===== config.mk =====
export PLATFORM = ihp-sg13g2
export DESIGN_NAME = frame_chan_serializer
export DESIGN_NICKNAME = d
export VERILOG_FILES = /design/src/rtl/frame_chan_serializer.sv
export SDC_FILE = /design/constraint.sdc
export NUM_CORES = 1
export LEC_CHECK = 0
export BUFFER_PORTS_ARGS = -buffer_cell sg13g2_buf_2
export CORE_UTILIZATION = 40
export CTS_CLUSTER_SIZE = 6
export DETAILED_ROUTE_END_ITERATION = 16
export PLACE_DENSITY = 0.59
export SETUP_SLACK_MARGIN = 0.2
export SLEW_MARGIN = 40
export SYNTH_ARGS = -nofsm -noshare
export SYNTH_HDL_FRONTEND = slang
export SYNTH_SLANG_ARGS = --single-unit

===== constraint.sdc =====
create_clock -name clk_in -period 2.2 [get_ports clk_in]
set_clock_uncertainty 0.15 [all_clocks]
set_input_delay 0.22 -clock clk_in [delete_from_list [all_inputs] [get_ports clk_in]]
set_output_delay 0.22 -clock clk_in [all_outputs]
set_load 0.01 [all_outputs]

===== src/rtl/frame_chan_serializer.sv =====
// Header-locked frame parser with CRC-16/CCITT-FALSE check, one-deep hold buffer and
// NUM_CH-lane MSB-first serializer. Define FRAME_CHAN_GRAY_EN to serialize payload in Gray code.
module frame_chan_serializer #(
   parameter int          NUM_CH  = 8,
   parameter logic [15:0] HEADER  = 16'hE0E0,
   parameter int          TIMEOUT = 64
) (
   input  logic              clk_in,
   input  logic              rst_n,
   input  logic [15:0]       data_in,
   input  logic              data_in_vld,
   output logic [NUM_CH-1:0] data_out,
   output logic [NUM_CH-1:0] data_vld,
   output logic              crc_valid,
   output logic              crc_err,
   output logic              frame_drop,
   output logic              frame_abort,
   output logic              busy
);

   localparam int SW = (NUM_CH > 1) ? $clog2(NUM_CH) : 1;
   localparam int TW = $clog2(TIMEOUT + 1);
   localparam logic [SW-1:0] LAST_SLOT = SW'(NUM_CH - 1);
   localparam logic [TW-1:0] LAST_IDLE = TW'(TIMEOUT - 1);

   typedef enum logic [1:0] {
      S_IDLE  = 2'd0,
      S_CTRL  = 2'd1,
      S_DATA  = 2'd2,
      S_CHECK = 2'd3
   } state_t;

   // CRC-16/CCITT-FALSE, one full word per call, MSB first.
   function automatic logic [15:0] crc16_word(input logic [15:0] crc, input logic [15:0] word);
      logic [15:0] c;
      logic        fb;
      c = crc;
      for (int b = 15; b >= 0; b--) begin
         fb = c[15] ^ word[b];
         c  = {c[14:0], 1'b0};
         if (fb) c = c ^ 16'h1021;
      end
      return c;
   endfunction

   function automatic logic [15:0] lane_word(input logic [15:0] w);
`ifdef FRAME_CHAN_GRAY_EN
      return w ^ (w >> 1);
`else
      return w;
`endif
   endfunction

   // Parser state
   state_t            r_state;
   logic [15:0]       r_crc;
   logic [SW-1:0]     r_slot;
   logic [TW-1:0]     r_idle_cnt;
   logic [NUM_CH-1:0] r_rx_mask;
   logic [15:0]       r_rx_data [NUM_CH];
   logic              r_crc_valid;
   logic              r_crc_err;
   logic              r_frame_drop;
   logic              r_frame_abort;

   // Hold buffer
   logic              r_hold_full;
   logic [NUM_CH-1:0] r_hold_mask;
   logic [15:0]       r_hold_data [NUM_CH];

   // Serializer
   logic              r_ser_active;
   logic [3:0]        r_bit_cnt;
   logic [NUM_CH-1:0] r_ser_mask;
   logic [15:0]       r_shreg [NUM_CH];

   logic [15:0] w_crc_next;
   logic        w_in_frame;
   logic        w_timeout;
   logic        w_pass;
   logic        w_fail;
   logic        w_load;
   logic        w_accept;

   assign w_crc_next = crc16_word(r_crc, data_in);
   assign w_in_frame = (r_state != S_IDLE);
   assign w_timeout  = w_in_frame && !data_in_vld && (r_idle_cnt == LAST_IDLE);
   assign w_pass     = (r_state == S_CHECK) && data_in_vld && (data_in == r_crc);
   assign w_fail     = (r_state == S_CHECK) && data_in_vld && (data_in != r_crc);
   // Loading on the last shifted bit keeps consecutive frames gapless.
   assign w_load     = r_hold_full && (!r_ser_active || (r_bit_cnt == 4'd15));
   // A load in the same cycle frees the hold slot before the new frame is written.
   assign w_accept   = w_pass && (!r_hold_full || w_load);

   always_ff @(posedge clk_in or negedge rst_n) begin
      if (!rst_n) begin
         r_state       <= S_IDLE;
         r_crc         <= 16'hFFFF;
         r_slot        <= '0;
         r_idle_cnt    <= '0;
         r_rx_mask     <= '0;
         r_crc_valid   <= 1'b0;
         r_crc_err     <= 1'b0;
         r_frame_drop  <= 1'b0;
         r_frame_abort <= 1'b0;
         for (int i = 0; i < NUM_CH; i++) r_rx_data[i] <= '0;
      end else begin
         r_crc_valid   <= 1'b0;
         r_crc_err     <= 1'b0;
         r_frame_drop  <= 1'b0;
         r_frame_abort <= 1'b0;

         if (!w_in_frame || data_in_vld) r_idle_cnt <= '0;
         else                            r_idle_cnt <= r_idle_cnt + 1'b1;

         if (w_timeout) begin
            r_frame_abort <= 1'b1;
            r_state       <= S_IDLE;
            r_crc         <= 16'hFFFF;
            r_idle_cnt    <= '0;
         end else begin
            case (r_state)
               S_IDLE: begin
                  if (data_in_vld && (data_in == HEADER)) r_state <= S_CTRL;
               end
               S_CTRL: begin
                  if (data_in_vld) begin
                     r_rx_mask <= data_in[NUM_CH-1:0];
                     r_crc     <= w_crc_next;
                     r_slot    <= '0;
                     r_state   <= S_DATA;
                  end
               end
               S_DATA: begin
                  if (data_in_vld) begin
                     r_rx_data[r_slot] <= data_in;
                     r_crc             <= w_crc_next;
                     if (r_slot == LAST_SLOT) r_state <= S_CHECK;
                     else                     r_slot  <= r_slot + 1'b1;
                  end
               end
               S_CHECK: begin
                  if (data_in_vld) begin
                     r_crc_valid  <= w_pass;
                     r_crc_err    <= w_fail;
                     r_frame_drop <= w_pass && !w_accept;
                     r_crc        <= 16'hFFFF;
                     r_state      <= S_IDLE;
                  end
               end
               default: r_state <= S_IDLE;
            endcase
         end
      end
   end

   always_ff @(posedge clk_in or negedge rst_n) begin
      if (!rst_n) begin
         r_hold_full <= 1'b0;
         r_hold_mask <= '0;
         for (int i = 0; i < NUM_CH; i++) r_hold_data[i] <= '0;
      end else begin
         if (w_accept) begin
            r_hold_full <= 1'b1;
            r_hold_mask <= r_rx_mask;
            for (int i = 0; i < NUM_CH; i++) r_hold_data[i] <= r_rx_data[i];
         end else if (w_load) begin
            r_hold_full <= 1'b0;
         end
      end
   end

   always_ff @(posedge clk_in or negedge rst_n) begin
      if (!rst_n) begin
         r_ser_active <= 1'b0;
         r_bit_cnt    <= '0;
         r_ser_mask   <= '0;
         for (int i = 0; i < NUM_CH; i++) r_shreg[i] <= '0;
      end else begin
         if (w_load) begin
            r_ser_active <= 1'b1;
            r_bit_cnt    <= '0;
            r_ser_mask   <= r_hold_mask;
            for (int i = 0; i < NUM_CH; i++) r_shreg[i] <= lane_word(r_hold_data[i]);
         end else if (r_ser_active) begin
            r_bit_cnt <= r_bit_cnt + 4'd1;
            for (int i = 0; i < NUM_CH; i++) r_shreg[i] <= {r_shreg[i][14:0], 1'b0};
            if (r_bit_cnt == 4'd15) r_ser_active <= 1'b0;
         end
      end
   end

   genvar gi;
   generate
      for (gi = 0; gi < NUM_CH; gi++) begin : g_lane
         assign data_vld[gi] = r_ser_active & r_ser_mask[gi];
         assign data_out[gi] = r_ser_active & r_ser_mask[gi] & r_shreg[gi][15];
      end
   endgenerate

   assign crc_valid   = r_crc_valid;
   assign crc_err     = r_crc_err;
   assign frame_drop  = r_frame_drop;
   assign frame_abort = r_frame_abort;
   assign busy        = w_in_frame | r_hold_full | r_ser_active;

endmodule

==> run summary, run 1 <==
N_taps: 0
Worst Setup Slack post-DPL: 0.0896 ns
Die width: 326 um
DR vias: 11400
Via-to-Cell Ratio: 6.48
Wl on Metal2: 30200 um
Row cnt: 76
CTS tree: done
Worst min-delay path class: in2reg
DRC: 0
1st-iter DRT viols: 377
Startpoint Class: flip-flop
Avg Cell Area, Syn: 22.9 um2
Worst Reg-to-Reg Cells: 10
Largest cells by area after synthesis: dfrbpq_1, mux2_1, nand2_1, a22oi_1, xnor2_1
Yosys warns: 1
Post-Syn Area: 0.0338 mm2
Synthesized flop and latch total: 446
CP Class: reg2reg
Yosys cell types: 29
DR WL/cell: 33.1 um
Fillers: 4510
Die Ht: 326 um
Worst-skew pair later-pin latency: 0.32 ns
DRT Pass-1 Iters: 4
Area leader, netlist: dfrbpq_1
Post-layout util: 47.4%
Final min period: 1.89 ns
Most common cell in the netlist: dfrbpq_1
Area delta synth->final: 17.0%
Routed WL: 58300 um
Max-Cap Viols: 0
Antenna Nets Post-Route: 0
GRT Resource Usage Total: 7.19%
Reg2reg end: r_hold_data[23]
Post-Synthesis Cells: 1478
Hold Violations, Final: 0
Worst-margin pin slew: 0.389 ns
Setup crit start: r_crc[7]
Bufs on Longest Clock Path: 3
Crit end category: flip-flop
Max-fanout violation count: 1
Slowest-stage cell, CP: dfrbpq_1
Worst setup path endpoint: r_hold_data[23]
Commonest cells post-synth: dfrbpq_1, nand2_1, mux2_1
Crit path cell chain: xnor2_1 -> nor4_1 -> and4_1 -> nand4_1 -> buf_4 -> nor2b_2 -> buf_8 -> buf_1 -> buf_8 -> mux2_1
Placer Congestion: 0.458
Final worst path period share: 85.8%
Most used cell, CP: buf_8
Outcome: finished, violations left
Clk slew on worst S/H paths: 0.02 ns
Hpwl dp: 42900 um
Reg2reg setup slack: 0.31 ns
Metal4 Routed Length: 424 um
Die Footprint: 0.106 mm2
Critical path's largest stage delay: 0.20 ns
Setup violators final: 0
Initial Util: 40.5%
Slew HR: 84.5%
Setup TNS Final: 0 ns
Root Driver: buf_16
Setup ws final: 0.312 ns
Critical R2R Launch: r_crc[7]
Cell area power density: 616 mW/mm2
Core area: 0.0834 mm2
I/O pin count: 40
CP required: 2.25 ns
I/O Buffers: 39
Slew Viols, Final: 0
Clock H-tree levels: 4
Worst IR drop on VDD: 10700 uV
Most common flop cell mapped by yosys: dfrbpq_1
Layout Nets: 1772
Pin count of the biggest net entering global routing: 17
Vias in the first global route: 12500
First-pass GRT wire length: 89600 um
RSZ-0062 raised after global routing: no
LEAKAGE: 3050 nW
Fraction of layout cells with a size suffix above 1: 10.4%
Post-synth top area share: 64.6%
Clock sink total: 446
Violated checks: fanout limit
Sequential fraction of the synthesis area: 64.6%
Fmax: 530 MHz
Worst EP arrival: 1.94 ns
Overflow after GRT: 0
Metal3 WL: 27600 um
Initial antenna violation count: 0
Num CTS Buffers: 92
Syn Nets: 1497
CP max FO: 8
## cell families (layout without fill, tap and decap cells)
logic type,count (synthesis),after routing,share of synthesized area [%]
xor+xnor,57,57,2.45
flops,446,446,64.6
compound gates,177,177,5.52
simple gates,402,402,9.39
other cells,0,2,0
buf+inv,134,413,3.96
mux,262,262,14.1
## power breakdown
part	switching, mW	internal, mW
clock network	2.70	6.39
logic	1.24	1.17
registers	0.427	12.4
## layout make-up
type / count / area (um2) / share of cell area, %
flip-flops and latches: 446 / 21800 / 55.2
diodes: 2 / 10.9 / 0.0275
clock buffers: 97 / 4400 / 11.1
multi-input cells: 898 / 10700 / 26.9
inverters: 21 / 114 / 0.289
repair buffers: 294 / 2520 / 6.38
clock inverters: 1 / 10.9 / 0.0275
## worst min path at each step
stage	end	depth (start not counted)	startpoint
floorplan	frame_abort	1	r_idle_cnt[6]
global placement	frame_abort	1	r_idle_cnt[6]
detailed placement	frame_abort	1	r_idle_cnt[6]
CTS	r_rx_data[45]	2	data_in[13]
global route	r_rx_data[45]	2	data_in[13]
finish	r_rx_data[45]	2	data_in[13]
## placed cells by master, fill, tap and decap left out
cell	n
a21oi_1	4
buf_1	208
nor2_2	2
and4_1	2
or4_1	4
antennanp	2
nor2_1	21
xnor2_1	46
or2_1	2
nand3b_1	9
o21ai_1	36
nand2b_1	2
mux2_1	262
buf_16	97
a21o_1	8
nor3_1	10
buf_8	9
inv_4	1
dfrbpq_1	446
a22oi_1	128
nor2b_2	1
buf_2	60
nor4_1	7
inv_1	21
xor2_1	11
nand4_1	10
nand2_1	294
and2_1	24
buf_4	11
nor4_2	2
nand3_1	10
dlygate4sd3_1	6
a221oi_1	1
nor2b_1	2
## per-layer routing
layer	part of all wire [%]	up-vias	track usage (%)
Metal1	-	6043	-
Metal2	52	5299	16.7
Metal4	0.73	0	0
Metal3	47	49	12.4
Metal5	0	-	0
## worst max-delay path: cells and delay by family, from the launching register on
| family | cells | cell delay [ns] |
|---|---|---|
| and+or+nand+nor | 4 | 0.57 |
| xor gates and xnor gates | 1 | 0.17 |
| buffers and inverters | 4 | 0.49 |
| DFF | 1 | 0.20 |
| muxes | 1 | 0.16 |
## through the flow
| step | hold WS, ns | power [mW] | instance area [um2] | instances |
|---|---|---|---|---|
| 2_1_floorplan | 0.0866 | 14.6 | 33800 | 1478 |
| 3_3_place_gp | 0.0985 | 15.3 | 34900 | 1649 |
| 3_5_place_dp | 0.0986 | 15.3 | 34900 | 1649 |
| 4_1_cts | 0.00466 | 24.4 | 39500 | 1754 |
| 5_1_grt | 0.00345 | 25.1 | 39600 | 1757 |
| 6_report | 0.0568 | 24.4 | 39600 | 1759 |
## what timing repair did
action	4_1_cts	5_1_grt
pin swaps	0	3
setup endpoints to repair	74	124
hold endpoints to repair	6	0
gates resized for setup	0	14
setup buffers	1	3
hold buffers	6	0
## flip-flops by register name, indices dropped and copies added (netlist names), 2 cells and up
| name | flops |
|---|---|
| r_hold_data | 128 |
| r_rx_data | 128 |
| r_shreg | 128 |
| r_crc | 16 |
| r_hold_mask | 8 |
| r_rx_mask | 8 |
| r_ser_mask | 8 |
| r_idle_cnt | 7 |
| r_bit_cnt | 4 |
| r_slot | 3 |
| r_state | 2 |
Power figures use the tool's default switching activity.
==> inputs of run 2 (changes only) <==
--- a/constraint.sdc
+++ b/constraint.sdc
@@ -4,2 +4,2 @@
 set_output_delay 0.22 -clock clk_in [all_outputs]
-set_load 0.01 [all_outputs]
+set_load 0.1 [all_outputs]
==> run 2 against run 1 <==
  * Sequential power barely moved
  * Via count rose by 0.68%
  * The flow still finishes with violations (fanout limit)
  * Critical endpoint is now r_hold_data[126]
  * Die area did not move
  * Sequential cell count did not move
  * First-iteration DRC count rose by 21%
==> run summary, run 2 (synthesis results as in run 1) <==
Outcome: finished, violations left
Violated checks: fanout limit
Placer Congestion: 0.460 (+0.55%)
Metal4 Routed Length: 322 um (-24%)
Hpwl dp: 42800 um (about the same)
DR WL/cell: 32.6 um (-1.7%)
CP required: 2.25 ns (about the same)
Fraction of layout cells with a size suffix above 1: 11.0% (+0.60 points)
Pin count of the biggest net entering global routing: 17 (unchanged)
Num CTS Buffers: 92 (unchanged)
Layout Nets: 1785 (+0.73%)
Final Cell Area: 0.0397 mm2 (+0.29%)
Most common cell after layout, fill and taps aside: dfrbpq_1
Antenna Nets Post-Route: 0 (unchanged)
Placed cells: 1660 (+0.67%)
Startpoint Class: input port
Fin cells: 1771 (+0.68%)
Hold Violations, Final: 0 (unchanged)
DRT Pass-1 Iters: 4 (unchanged)
Final min period: 1.95 ns (+0.0597 ns)
Area delta synth->final: 17.3%
N_taps: 0 (unchanged)
Crit end category: flip-flop
DRC: 0 (unchanged)
Initial Util: 40.5% (unchanged)
Setup ws final: 0.253 ns (-0.0597 ns)
Fmax: 513 MHz (-3.1%)
Worst-margin pin slew: 0.506 ns (+0.117 ns)
GRT Resource Usage Total: 7.13% (-0.056 points)
CP Class: in2reg
RSZ-0062 raised after global routing: yes
Cell area power density: 617 mW/mm2 (+0.13%)
Core area: 0.0834 mm2 (unchanged)
Max-fanout violation count: 1 (unchanged)
Row cnt: 76 (unchanged)
Worst EP arrival: 2.00 ns (+0.06 ns)
Overflow after GRT: 0 (unchanged)
Clock H-tree levels: 4 (unchanged)
Die Ht: 326 um (unchanged)
Worst-skew pair later-pin latency: 0.32 ns (about the same)
Tot Pwr: 24.5 mW (+0.42%)
CP max FO: 8 (unchanged)
Vias in the first global route: 12800 (+2.0%)
Clk slew on worst S/H paths: 0.02 ns (about the same)
DR vias: 11500 (+0.68%)
Final hold slack: 0.0859 ns (+0.0290 ns)
CTS tree: done
Worst IR drop on VDD: 9890 uV (-7.3%)
Setup TNS Final: 0 ns (unchanged)
I/O pin count: 40 (unchanged)
Worst Setup Slack post-DPL: 0.0725 ns (-0.0170 ns)
Max-Cap Viols: 0 (unchanged)
Die Footprint: 0.106 mm2 (unchanged)
Metal3 WL: 27700 um (+0.27%)
Root Driver: buf_16
Routed WL: 57700 um (-1.0%)
Slew HR: 79.8% (-4.7 points)
Commonest cells after routing, fill and taps aside: dfrbpq_1, nand2_1, mux2_1
I/O Buffers: 39 (unchanged)
Bufs on Longest Clock Path: 3 (unchanged)
Final worst path period share: 88.5% (+2.7 points)
Top Registers: r_hold_data: 128 flops, r_rx_data: 128 flops, r_shreg: 128 flops
Via-to-Cell Ratio: 6.48 (about the same)
Post-layout util: 47.6% (+0.14 points)
Worst min-delay path class: in2reg
Die width: 326 um (unchanged)
Setup violators final: 0 (unchanged)
Clock sink total: 446 (unchanged)
Post-DP Area: 0.0351 mm2 (+0.40%)
LEAKAGE: 3050 nW (-0.12%)
Wl on Metal2: 29700 um (-1.9%)
1st-iter DRT viols: 458 (+21%)
First-pass GRT wire length: 89500 um (-0.13%)
Initial antenna violation count: 0 (unchanged)
Slew Viols, Final: 0 (unchanged)
[run 2: cell types whose count changed in the layout (fill, tap and decap cells not counted)]
| cell | delta |
|---|---|
| antennanp | -1 |
| buf_2 | +10 |
| buf_4 | +4 |
| buf_8 | +1 |
| dlygate4sd3_1 | -2 |
| nor2_1 | +2 |
| nor2_2 | -2 |
| nor4_1 | +1 |
| nor4_2 | -1 |
[run 2: final timing paths]
path,startpoint,endpoint,slack [ns],cells after the start
hold reg to reg,r_idle_cnt[6],frame_abort,0.11,1
min in group asynchronous,rst_n,r_idle_cnt[0],0.44,2
max in group asynchronous,rst_n,r_hold_data[23],0.66,6
setup / recovery,data_in[3],r_hold_data[126],0.25,12
setup reg to reg,r_crc[7],r_hold_data[126],0.31,10
hold / removal,data_in[0],r_rx_data[16],0.09,3
[run 2: what timing repair did]
item                                   CTS  global route
endpoints found under the hold margin    4             0
pin swaps                                0             4
hold buffers                             4             0
setup endpoints to repair               56           114
resized for setup                        1            13
setup buffers                            1             7
[run 2: power by group]
part	internal, mW	switching [mW]
Combinational	1.23	1.29
Clock	6.39	2.70
Sequential	12.4	0.426
Total	20.0	4.41
[run 2: metal layers]
metal / part of all wire (%) / GRT usage (%) / vias to the layer above
Metal5: 0.017 / 0 / -
Metal4: 0.56 / 0 / 2
Metal3: 48 / 12.5 / 72
Metal2: 51 / 16.3 / 5340
Metal1: - / - / 6055
[run 2: worst max-delay path: stages]
cell	delay (ns)
dlygate4sd3_1	0.36
buf_2	0.11
xnor2_1	0.13
nor4_2	0.15
and4_1	0.19
nand4_1	0.12
buf_2	0.12
nor2b_2	0.09
buf_8	0.12
buf_8	0.09
buf_1	0.12
mux2_1	0.18
[run 2: final cells by class]
type | instances | area [um2]
Sequential cell | 446 | 21800
Inverter | 21 | 114
Fill cell | 4491 | 43700
Timing Repair Buffer | 307 | 2660
Antenna cell | 1 | 5.44
Clock inverter | 1 | 10.9
Clock buffer | 97 | 4400
Multi-Input combinational cell | 898 | 10600
==> inputs of run 3 (changes only) <==
- GPL_TIMING_DRIVEN: not set -> 0
==> run 3 against run 2 <==
  * The flow still finishes with violations (fanout limit)
  * Hold slack worse by 0.051 ns
  * Global-route usage up 1.3 points
  * Register-to-register slack worse by 0.06 ns
  * Non-clock buffer count up 59
  * Routed wire length up 20%
  * Worst setup slack worse by 0.0063 ns
  * Final cell count up 3.3%
  * Utilization up 1.4 points
  * Critical endpoint is now r_hold_data[111]
  * Largest cell class unchanged
  * Highest routed layer is now Metal4
==> run summary, run 3 (synthesis results as in run 1) <==
CP max FO: 8 (unchanged)
Worst IR drop on VDD: 35100 uV (+250%)
Clock H-tree levels: 4 (unchanged)
Layout Nets: 1844 (+3.3%)
Worst EP arrival: 2.00 ns (about the same)
Initial antenna violation count: 0 (unchanged)
Root Driver: buf_16
Worst Setup Slack post-DPL: -1.96 ns (-2.04 ns)
Final min period: 1.95 ns (+0.00626 ns)
I/O Buffers: 30 (-23%)
Most common cell after layout, fill and taps aside: dfrbpq_1
I/O pin count: 40 (unchanged)
Critical R2R Launch: r_crc[15]
Reg2reg end: r_hold_data[111]
Outcome: finished, violations left
Worst-margin pin slew: 0.536 ns (+0.0303 ns)
Violated checks: fanout limit
LEAKAGE: 3000 nW (-1.5%)
RSZ-0062 raised after global routing: yes
CTS tree: done
Max-Cap Viols: 0 (unchanged)
Commonest cells after routing, fill and taps aside: dfrbpq_1, nand2_1, mux2_1
Hold EP: r_rx_data[71]
Crit end category: flip-flop
CP required: 2.25 ns (about the same)
Area delta synth->final: 20.8%
Slew Viols, Final: 0 (unchanged)
Wl on Metal2: 35200 um (+19%)
Die width: 326 um (unchanged)
Placer Congestion: 0.456 (-0.78%)
N_taps: 0 (unchanged)
Slew HR: 78.6% (-1.2 points)
Setup violators final: 0 (unchanged)
Multi-input logic area: 0.0107 mm2 (+0.44%)
First-pass GRT wire length: 102000 um (+14%)
WHS Path Cells: 2 (-1)
Fin cells: 1830 (+3.3%)
DR WL/cell: 37.7 um (+16%)
Worst-skew pair later-pin latency: 0.32 ns (about the same)
Pin count of the biggest net entering global routing: 17 (unchanged)
DRT Pass-1 Iters: 4 (unchanged)
Overflow after GRT: 0 (unchanged)
Cell area power density: 606 mW/mm2 (-1.7%)
Bufs on Longest Clock Path: 3 (unchanged)
Die Ht: 326 um (unchanged)
Vias in the first global route: 13200 (+2.9%)
Die Footprint: 0.106 mm2 (unchanged)
CP Class: reg2reg
Final worst path period share: 88.8% (+0.28 points)
Startpoint Class: flip-flop
Worst min-delay path class: in2reg
DR vias: 12300 (+7.4%)
Clock sink total: 446 (unchanged)
Core area: 0.0834 mm2 (unchanged)
DRC: 0 (unchanged)
Top Registers: r_hold_data: 128 flops, r_rx_data: 128 flops, r_shreg: 128 flops
GRT Resource Usage Total: 8.46% (+1.3 points)
Setup ws final: 0.246 ns (-0.00626 ns)
Fmax: 512 MHz (-0.32%)
Metal3 WL: 32400 um (+17%)
Fillers: 4427 (-1.4%)
Row cnt: 76 (unchanged)
Max-fanout violation count: 1 (unchanged)
Metal4 Routed Length: 1310 um (+310%)
Clk slew on worst S/H paths: 0.02 ns (about the same)
Worst Reg-to-Reg Cells: 12 (+2)
Via-to-Cell Ratio: 6.73 (+3.9%)
Routed WL: 69000 um (+20%)
Fraction of layout cells with a size suffix above 1: 12.2% (+1.2 points)
Antenna Nets Post-Route: 0 (unchanged)
Hold Violations, Final: 0 (unchanged)
Post-layout util: 49.0% (+1.4 points)
Final hold slack: 0.0347 ns (-0.0511 ns)
Hpwl dp: 47800 um (+12%)
Placed cells: 1672 (+0.72%)
Num CTS Buffers: 92 (unchanged)
1st-iter DRT viols: 548 (+20%)
Register Area: 0.0219 mm2 (about the same)
Hold path startpoint: data_in[7]
Initial Util: 40.5% (unchanged)
Reg2reg setup slack: 0.25 ns (-0.06 ns)
run 3: changes by cell type in the layout (fill, tap and decap cells not counted), moves of 3 or more:
cell           before  now
buf_1             208  246
buf_8              10   26
buf_16             97  108
buf_2              70   60
dfrbpq_1          446  441
dfrbpq_2            0    5
dlygate4sd3_1       4    7
nor4_1              8    5
nor4_2              1    4
run 3: final cells by class:
class / instances / share of cell area (%)
clock inverter: 1 / 0.0266
inverter: 21 / 0.280
antenna: 1 / 0.0133
buffer: 113 / 3.12
timing repair buffer: 253 / 6.15
sequential: 446 / 53.5
multi-input combinational: 898 / 26.2
clock buffer: 97 / 10.8
run 3: power breakdown:
group | switching (mW) | internal, mW
Combinational | 1.49 | 1.40
Clock | 2.71 | 6.39
Sequential | 0.348 | 12.4
run 3: critical path, stage by stage (launching register included):
cell,delay [ns]
dfrbpq_2,0.20
xnor2_1,0.15
nor4_2,0.16
and4_1,0.22
nand4_1,0.12
buf_4,0.13
nor2b_2,0.06
buf_8,0.09
buf_16,0.07
buf_1,0.08
buf_8,0.08
buf_4,0.14
mux2_1,0.18
run 3: worst max-delay path by stage:
stage / start / to / slack, ns / cells past startpoint
floorplan: data_in[14] / r_hold_data[100] / 0.43 / 10
global placement: rst_n / r_shreg[12] / -3.91 / 1
detailed placement: data_in[8] / r_hold_data[81] / -1.96 / 14
CTS: r_crc[15] / r_crc[15] / 0.17 / 13
global route: r_crc[15] / r_crc[15] / 0.13 / 14
finish: r_crc[15] / r_hold_data[111] / 0.25 / 12
run 3: layer usage:
metal | vias up | share of wire (%) | GRT usage [%]
Metal5 | - | 0 | 0
Metal4 | 0 | 1.9 | 0.136
Metal3 | 204 | 47 | 14.4
Metal2 | 5907 | 51 | 19.7
Metal1 | 6203 | - | -
run 3: timing repair:
item / in CTS / in global routing
setup buffers: 18 / 34
pin swaps: 12 / 17
endpoints found under the hold margin: 15 / 0
endpoints found under the setup margin: 271 / 236
resized for setup: 71 / 45
hold buffers: 7 / 0
cloned: 0 / 0
run 3: stage by stage:
step	total power, mW	instance area [um2]	TNS [ns]
after detailed placement	15.4	35300	-198.12
after global routing	25.5	40900	0
after global placement	15.4	34100	-1701.02
final	24.8	40900	0
after CTS	24.5	40300	0
after floorplan	14.6	33800	0
